<file path="src/rtl/button_pkg.sv">
// Shared constants for the front-panel button path: FSM encoding and default
// widths so the host-interface block can size its own timers from WAIT_WIDTH.
package button_pkg;

   localparam int WAIT_WIDTH_DEFAULT     = 19;
   localparam int DEBOUNCE_WIDTH_DEFAULT = 10;

   localparam logic [1:0] ST_IDLE   = 2'd0;
   localparam logic [1:0] ST_WAIT   = 2'd1;
   localparam logic [1:0] ST_SINGLE = 2'd2;
   localparam logic [1:0] ST_DOUBLE = 2'd3;

   typedef enum logic [1:0] {
      IDLE   = ST_IDLE,
      WAIT   = ST_WAIT,
      SINGLE = ST_SINGLE,
      DOUBLE = ST_DOUBLE
   } click_state_t;

   // Number of clk cycles in the double-click window for a given counter width.
   function automatic int window_cycles(input int wait_width);
      return 1 << wait_width;
   endfunction

endpackage

</file>
<file path="src/rtl/button_click_decoder_if.sv">
// Panel-side signal bundle: raw button in, classified click levels out.
interface button_click_decoder_if;
   logic button;
   logic single;
   logic double;

   modport master (output button, input single, input double);
   modport slave  (input button, output single, output double);
endinterface

</file>
<file path="src/rtl/button_debouncer.sv">
// Two-flop synchroniser, stability-counter debouncer and rising-edge press pulse.
module button_debouncer
   import button_pkg::*;
#(
   parameter int DEBOUNCE_WIDTH = DEBOUNCE_WIDTH_DEFAULT
) (
   input  logic clk,
   input  logic rst_n,
   input  logic button_in,
   output logic level_out,
   output logic press_out
);

   logic [1:0]                sync_reg;
   logic                      btn_s;
   logic                      btn_db_reg;
   logic                      btn_db_next;
   logic                      btn_db_q_reg;
   logic [DEBOUNCE_WIDTH-1:0] cnt_db_reg;
   logic [DEBOUNCE_WIDTH-1:0] cnt_db_next;

   assign btn_s = sync_reg[1];

   always_ff @(posedge clk) begin
      if (!rst_n) begin
         sync_reg <= 2'b00;
      end else begin
         sync_reg <= {sync_reg[0], button_in};
      end
   end

   // The level only moves once btn_s has disagreed for a full counter period.
   always_comb begin
      btn_db_next = btn_db_reg;
      cnt_db_next = '0;
      if (btn_s != btn_db_reg) begin
         if (&cnt_db_reg) begin
            btn_db_next = btn_s;
         end else begin
            cnt_db_next = cnt_db_reg + 1'b1;
         end
      end
   end

   always_ff @(posedge clk) begin
      if (!rst_n) begin
         btn_db_reg   <= 1'b0;
         btn_db_q_reg <= 1'b0;
         cnt_db_reg   <= '0;
      end else begin
         btn_db_reg   <= btn_db_next;
         btn_db_q_reg <= btn_db_reg;
         cnt_db_reg   <= cnt_db_next;
      end
   end

   assign level_out = btn_db_reg;
   assign press_out = btn_db_reg & ~btn_db_q_reg;

endmodule

</file>
<file path="src/rtl/button_click_decoder.sv">
// Classifies debounced KEY gestures as single or double clicks using a fixed
// window opened by the first press; results latch until rst_n.
module button_click_decoder
   import button_pkg::*;
#(
   parameter int WAIT_WIDTH     = WAIT_WIDTH_DEFAULT,
   parameter int DEBOUNCE_WIDTH = DEBOUNCE_WIDTH_DEFAULT
) (
   input  logic                  clk,
   input  logic                  rst_n,
   button_click_decoder_if.slave bus
);

   logic                  press;
   logic                  btn_level;
   click_state_t          state_reg;
   click_state_t          state_next;
   logic [WAIT_WIDTH-1:0] cnt_win_reg;
   logic [WAIT_WIDTH-1:0] cnt_win_next;
   logic                  single_reg;
   logic                  double_reg;

   button_debouncer #(
      .DEBOUNCE_WIDTH (DEBOUNCE_WIDTH)
   ) u_debouncer (
      .clk       (clk),
      .rst_n     (rst_n),
      .button_in (bus.button),
      .level_out (btn_level),
      .press_out (press)
   );

   always_comb begin
      state_next   = state_reg;
      cnt_win_next = cnt_win_reg;
      case (state_reg)
         IDLE: begin
            if (press) begin
               state_next   = WAIT;
               cnt_win_next = '0;
            end
         end
         WAIT: begin
            // Saturate rather than wrap; a press on the final count still wins.
            if (!(&cnt_win_reg)) begin
               cnt_win_next = cnt_win_reg + 1'b1;
            end
            if (press) begin
               state_next = DOUBLE;
            end else if (&cnt_win_reg) begin
               state_next = SINGLE;
            end
         end
         default: begin
            state_next = state_reg;
         end
      endcase
   end

   always_ff @(posedge clk) begin
      if (!rst_n) begin
         state_reg   <= IDLE;
         cnt_win_reg <= '0;
         single_reg  <= 1'b0;
         double_reg  <= 1'b0;
      end else begin
         state_reg   <= state_next;
         cnt_win_reg <= cnt_win_next;
         single_reg  <= (state_next == SINGLE);
         double_reg  <= (state_next == DOUBLE);
      end
   end

   assign bus.single = single_reg;
   assign bus.double = double_reg;

   a_press_needs_level : assert property (@(posedge clk) press |-> btn_level);
   a_outputs_exclusive : assert property (@(posedge clk) !(single_reg && double_reg));

endmodule

</file>
<file path="src/flat_wrapper.sv">
// flat-port wrapper written by rule: the top's interface ports become plain ports
module button_click_decoder_flat import button_pkg::*;
#(
   parameter int WAIT_WIDTH     = WAIT_WIDTH_DEFAULT,
   parameter int DEBOUNCE_WIDTH = DEBOUNCE_WIDTH_DEFAULT
)
  (clk, rst_n, bus_button, bus_single, bus_double);
  button_click_decoder_if bus_i ();
  input  logic clk;
  input  logic rst_n;
  input wire logic [$bits(bus_i.button)-1:0] bus_button;
  output wire logic [$bits(bus_i.single)-1:0] bus_single;
  output wire logic [$bits(bus_i.double)-1:0] bus_double;
  assign bus_i.button = bus_button;
  assign bus_single = bus_i.single;
  assign bus_double = bus_i.double;
  button_click_decoder #(.WAIT_WIDTH(WAIT_WIDTH), .DEBOUNCE_WIDTH(DEBOUNCE_WIDTH)) u_core (.clk(clk), .rst_n(rst_n), .bus(bus_i));
endmodule
</file>
<file path="config.mk">
export PLATFORM = asap7
export DESIGN_NAME = button_click_decoder_flat
export DESIGN_NICKNAME = d
export VERILOG_FILES = /design/src/rtl/button_pkg.sv /design/src/rtl/button_click_decoder_if.sv /design/src/rtl/button_debouncer.sv /design/src/rtl/button_click_decoder.sv /design/src/flat_wrapper.sv
export SDC_FILE = /design/constraint.sdc
export NUM_CORES = 1
export LEC_CHECK = 0
export ABC_AREA = 1
export ABC_CLOCK_PERIOD_IN_PS = 410
export BUFFER_PORTS_ARGS = -buffer_cell BUFx4_ASAP7_75t_R
export CORE_MARGIN = 1
export CORE_UTILIZATION = 50
export CORNER = WC
export CTS_CLUSTER_DIAMETER = 50
export DETAILED_ROUTE_END_ITERATION = 6
export PLACE_DENSITY = 0.83
export SLEW_MARGIN = 20
export SYNTH_ARGS = -nofsm -noshare
export SYNTH_HDL_FRONTEND = slang
export SYNTH_SLANG_ARGS = --single-unit
</file>
<file path="constraint.sdc">
# times in ps, capacitances in fF
create_clock -name clk -period 410 [get_ports clk]
set_input_delay 61.5 -clock clk [delete_from_list [all_inputs] [get_ports clk]]
set_output_delay 61.5 -clock clk [all_outputs]
set_load 1 [all_outputs]
</file>
# After elaboration in Yosys (flattened, before gate mapping)
# Index checks and enable logic that the tools add are counted.
# classes
reduce_logical	7
bitwise_logic	4
multipliers	0
eq_ne	6
div_mod_pow	0
add_sub_neg	2
magnitude_cmp	0
muxes	7
shifts	0
# ops
op	n
$mux 19	2
$pmux 19 s2	1
$add 19x1->19 const B	1
$reduce_and 19->1	1
$reduce_and 11->1	1
$add 10x1->10 const B	1
$reduce_and 10->1	1
$mux 2	3
$eq 2x2->1 const B	2
$pmux 2 s2	1
$not 1->1	3
$reduce_and 3->1	1
$reduce_or 3->1	1
$eq 2x1->1 const B	1
$logic_not 2->1	1
$ne 2x1->1 const B	1
$ne 2x2->1 const B	1
$reduce_bool 2->1	1
$and 1x1->1	1
$ne 1x1->1	1
# totals
out_inout_bits	2
rom_bits	0
latch_bits	0
in_bits	3
regBits	37
wordCells	34
ram_bits	0
mem_count	0

# Depth between registers and ports, before layout
# depth
ltp_word	5
depth_mapped	9
ltp_nobuf	9

# Modules after synthesis
# From an unflattened synthesis, not the netlist that was laid out.
# hier_totals
hier_cells	246
hier_area_um2	31.289
# modules_own_cells
mod	area_each_um2	instances	cells_per_inst
button_click_decoder	21.797	1	179
button_debouncer	9.492	1	67

# Worst setup path after synthesis
# Ideal clock, no wire load.
# synth_timing
kind	register to register
from	reg u_core.cnt_win_reg[0]
to	reg u_core.cnt_win_reg[10]
stages_incl_launch_ff	10
setup_ps	10.9
n_path_buf	0
required_ps	399.1
arrival_time_ps	405.8
path_slack_ps	-6.6
path_cell_list	DFFHQNx1 -> NOR2x2 -> NAND2x2 -> NOR2x2 -> NAND2x2 -> OAI21x1 -> NAND2x2 -> INVx6 -> NAND2x1 -> AOI21x1
# synth_via
elab_chain_cells	3
elab_cells_between_ends	6
# synth_lines
element	line	text
start, declared	button_click_decoder.sv:18	logic [WAIT_WIDTH-1:0] cnt_win_reg;
start signal, assigned	button_click_decoder.sv:68	cnt_win_reg <= cnt_win_next;
$add 19x1->19 / $reduce_and 19->1 (equally long branches)	button_click_decoder.sv:46, button_click_decoder.sv:45	
$mux 19 / $ne 2x2->1 (equally long branches)	-	
$pmux 19 s2 / $reduce_and 3->1 (equally long branches)	-	
# Parallel ways exist; a longest one is shown, timed or not. The select of a mux whose other input is x is not followed.
# A chain may end at the register's enable or synchronous reset.

# Worst setup path in the final report
# layout_timing
from	reg u_core.cnt_win_reg[0]
to	reg u_core.cnt_win_reg[17]
# The elaborated chain is that of the path after synthesis.

==> flow_summary.json <==
{
  "outcome": "completed",
  "busiest_layer": "M2",
  "initial_core_util_pct": 52.1,
  "setup_viol": 0,
  "rows": 27,
  "placed_area_um2": 31.3,
  "cts_buffers": 5,
  "via_per_inst": 5.75,
  "die_x_um": 9.52,
  "fin_tns_setup_ps": 0,
  "stdcell_count": 309,
  "grt_setup_unrepaired": "no",
  "cts.path.max_buffers": 2,
  "syn_nets": 226,
  "hold_class": "in2reg",
  "cts_tree": "done",
  "core_area_um2": 54.3,
  "drc": 0,
  "die_h_um": 9.52,
  "netlist_instances": 223,
  "fin_util_pct": 60.1,
  "insertion_delay_ps": 79,
  "worst_slack_ps": 15.6,
  "port_buffers": 4,
  "p_leak_nw": 396,
  "wl_per_cell_um": 1.28,
  "slew_headroom_pct": 56.2,
  "largest_register_ffs": 19,
  "seqPwrFrac_pct": 62.8,
  "ir_worst_vdd_v": 0.00130,
  "cp-end-kind": "flip-flop",
  "htreeDepth": 2,
  "arrival_ps": 451,
  "yosysWarnings": 1,
  "power_density_mw_per_mm2": 4090,
  "ys_seq_area_share_pct": 38.1,
  "grt_pass1_vias": 1695,
  "grt_use_m3_pct": 11.9,
  "internal-power_uw": 104,
  "dp_cells": 295,
  "clkSlewWorstSetupHoldPaths_ps": 53,
  "grt_use_m4_pct": 2.43,
  "netlist_top_cells_area": "DFFHQNx1 (38%), NOR2x1 (9.3%), AOI21x1 (9.1%)",
  "period_needed_ps": 394,
  "multi_input_area_um2": 15.9,
  "vias": 1778,
  "yosys.area.top_type_share_pct": 38.1,
  "hpwl_um": 305,
  "synth_area_um2": 28.3,
  "synth_cell_types": 20,
  "power_frac_clock_pct": 34.2,
  "fin_total_pwr_uw": 134,
  "fin_nets": 258,
  "power_frac_comb_pct": 3.0,
  "path_class": "reg2reg",
  "grt_overflow": 0,
  "grt_max_degree": 12,
  "syn2layout_area_growth_pct": 15.4,
  "cts_root_buf": "BUFx2",
  "ys_top_cells_by_count": "DFFHQNx1 (37), INVx1 (33), NOR2x1 (30), NAND2x1 (26), AOI21x1 (22)",
  "switching_share_pct": 22.1,
  "io_pins": 5,
  "ys_seq_elements": 37,
  "ys_async_sr_fraction_pct": 0,
  "drtPass1Iterations": 2,
  "fillers": 271,
  "use_m2_pct": 13.6,
  "holdWs_ps": 14.8,
  "cts_sinks": 37,
  "tightest_slew_ps": 140,
  "drtIter0Drc": 41,
  "switchingPower_uw": 29.5,
  "final-max-slew-violation-count": 0,
  "ant_nets": 0,
  "grt_pass1_wl_um": 700,
  "die_area_um2": 90.7,
  "fmax_mhz": 2540,
  "drive_gt1_share_pct": 26.7,
  "place_ws_ps": 8.52,
  "fin_area_um2": 32.6,
  "synth_top_area_cell": "DFFHQNx1",
  "globalRouteTotalUtil_pct": 6.13,
  "synth.most_common_cell": "DFFHQNx1",
  "required_ps": 466,
  "cap_violations": 0,
  "ys.flop_type": "DFFHQNx1",
  "hold_violations": 0,
  "cp_max_fo": 4,
  "gp_routability_congestion": 0.497,
  "routed_wl_um": 397,
  "seq_area_um2": 10.8,
  "diodes": 0,
  "finalCritPeriodShare_pct": 96.2,
  "fin_skew_ps": 8.36,
  "avgSynthCellArea_um2": 0.127,
  "start_kind": "flip-flop"
}
## cell families (layout without fill, tap and decap cells)
kind of cell,Yosys count,in the layout,share of synthesized area (%)
buf+inv,36,68,6.03
compound gates,47,47,17.9
simple gates,94,94,32.8
flops,37,37,38.1
xor+xnor,9,9,5.10
## timing repair
action,in CTS,in global routing
setup endpoints to repair,0,14
hold buffers,0,0
gates resized for setup,0,2
setup buffers,0,7
## worst max-delay path, cell delays in order, from the launching register on
cell	delay, ps
DFFHQNx1	101
NOR2x2	33
NAND2x2	32
NOR2x2	26
NAND2x2	20
BUFx2	40
NOR2x1	30
XOR2x2	57
NAND2x1	14
AOI21x1	18
## final timing paths
path | from | endpoint | slack [ps] | cells after the start
worst min-delay path | bus_button | u_core.u_debouncer.sync_reg[0] | 15 | 2
worst max-delay path | u_core.cnt_win_reg[0] | u_core.cnt_win_reg[17] | 16 | 9
worst max register to register | u_core.cnt_win_reg[0] | u_core.cnt_win_reg[17] | 16 | 9
worst min register to register | u_core.u_debouncer.sync_reg[0] | u_core.u_debouncer.sync_reg[1] | 74 | 1
## power groups by stage
stage | Combinational [mW] | Sequential, mW | Clock [mW]
3_5_place_dp | 0.00406 | 0.0876 | 0
2_1_floorplan | 0.00323 | 0.0876 | 0
6_report | 0.00406 | 0.0839 | 0.0456
4_1_cts | 0.00408 | 0.0839 | 0.0462
5_1_grt | 0.00427 | 0.0839 | 0.0487
3_3_place_gp | 0.00403 | 0.0876 | 0
## layout make-up
class	instances	share of cell area (%)
Timing Repair Buffer	27	6.61
Clock inverter	1	0.223
Multi-Input combinational cell	150	48.8
Sequential cell	37	33.1
Inverter	34	4.78
Clock buffer	6	1.74
Tap cell	54	4.82
## layout by cell type, fill, tap and decap left out
master    instances
AND2x2            7
NOR3x1            2
NAND2x1          24
NOR2x2            3
XOR2x2            7
NOR2x1           30
AND3x1            4
OR3x1             7
INVx6             1
OR2x2             4
INVx3             1
AOI21x1          22
INVx1            33
NAND3x1           7
XNOR2x2           2
BUFx3             2
AO21x1           12
OA21x2            4
BUFx10            1
DFFHQNx1         37
NAND2x2           6
BUFx5             1
BUFx4             4
OAI21x1           9
BUFx2            25
## layer usage
metal / part of all wire, % / up-vias / wire (um)
M7: 0 / - / 0
M6: 0 / 0 / 0
M5: 1.8 / 0 / 7
M4: 6.5 / 9 / 26
M3: 51 / 53 / 202
M2: 41 / 954 / 161
M1: - / 762 / -
Note: power is estimated with default switching activity, not from simulation.
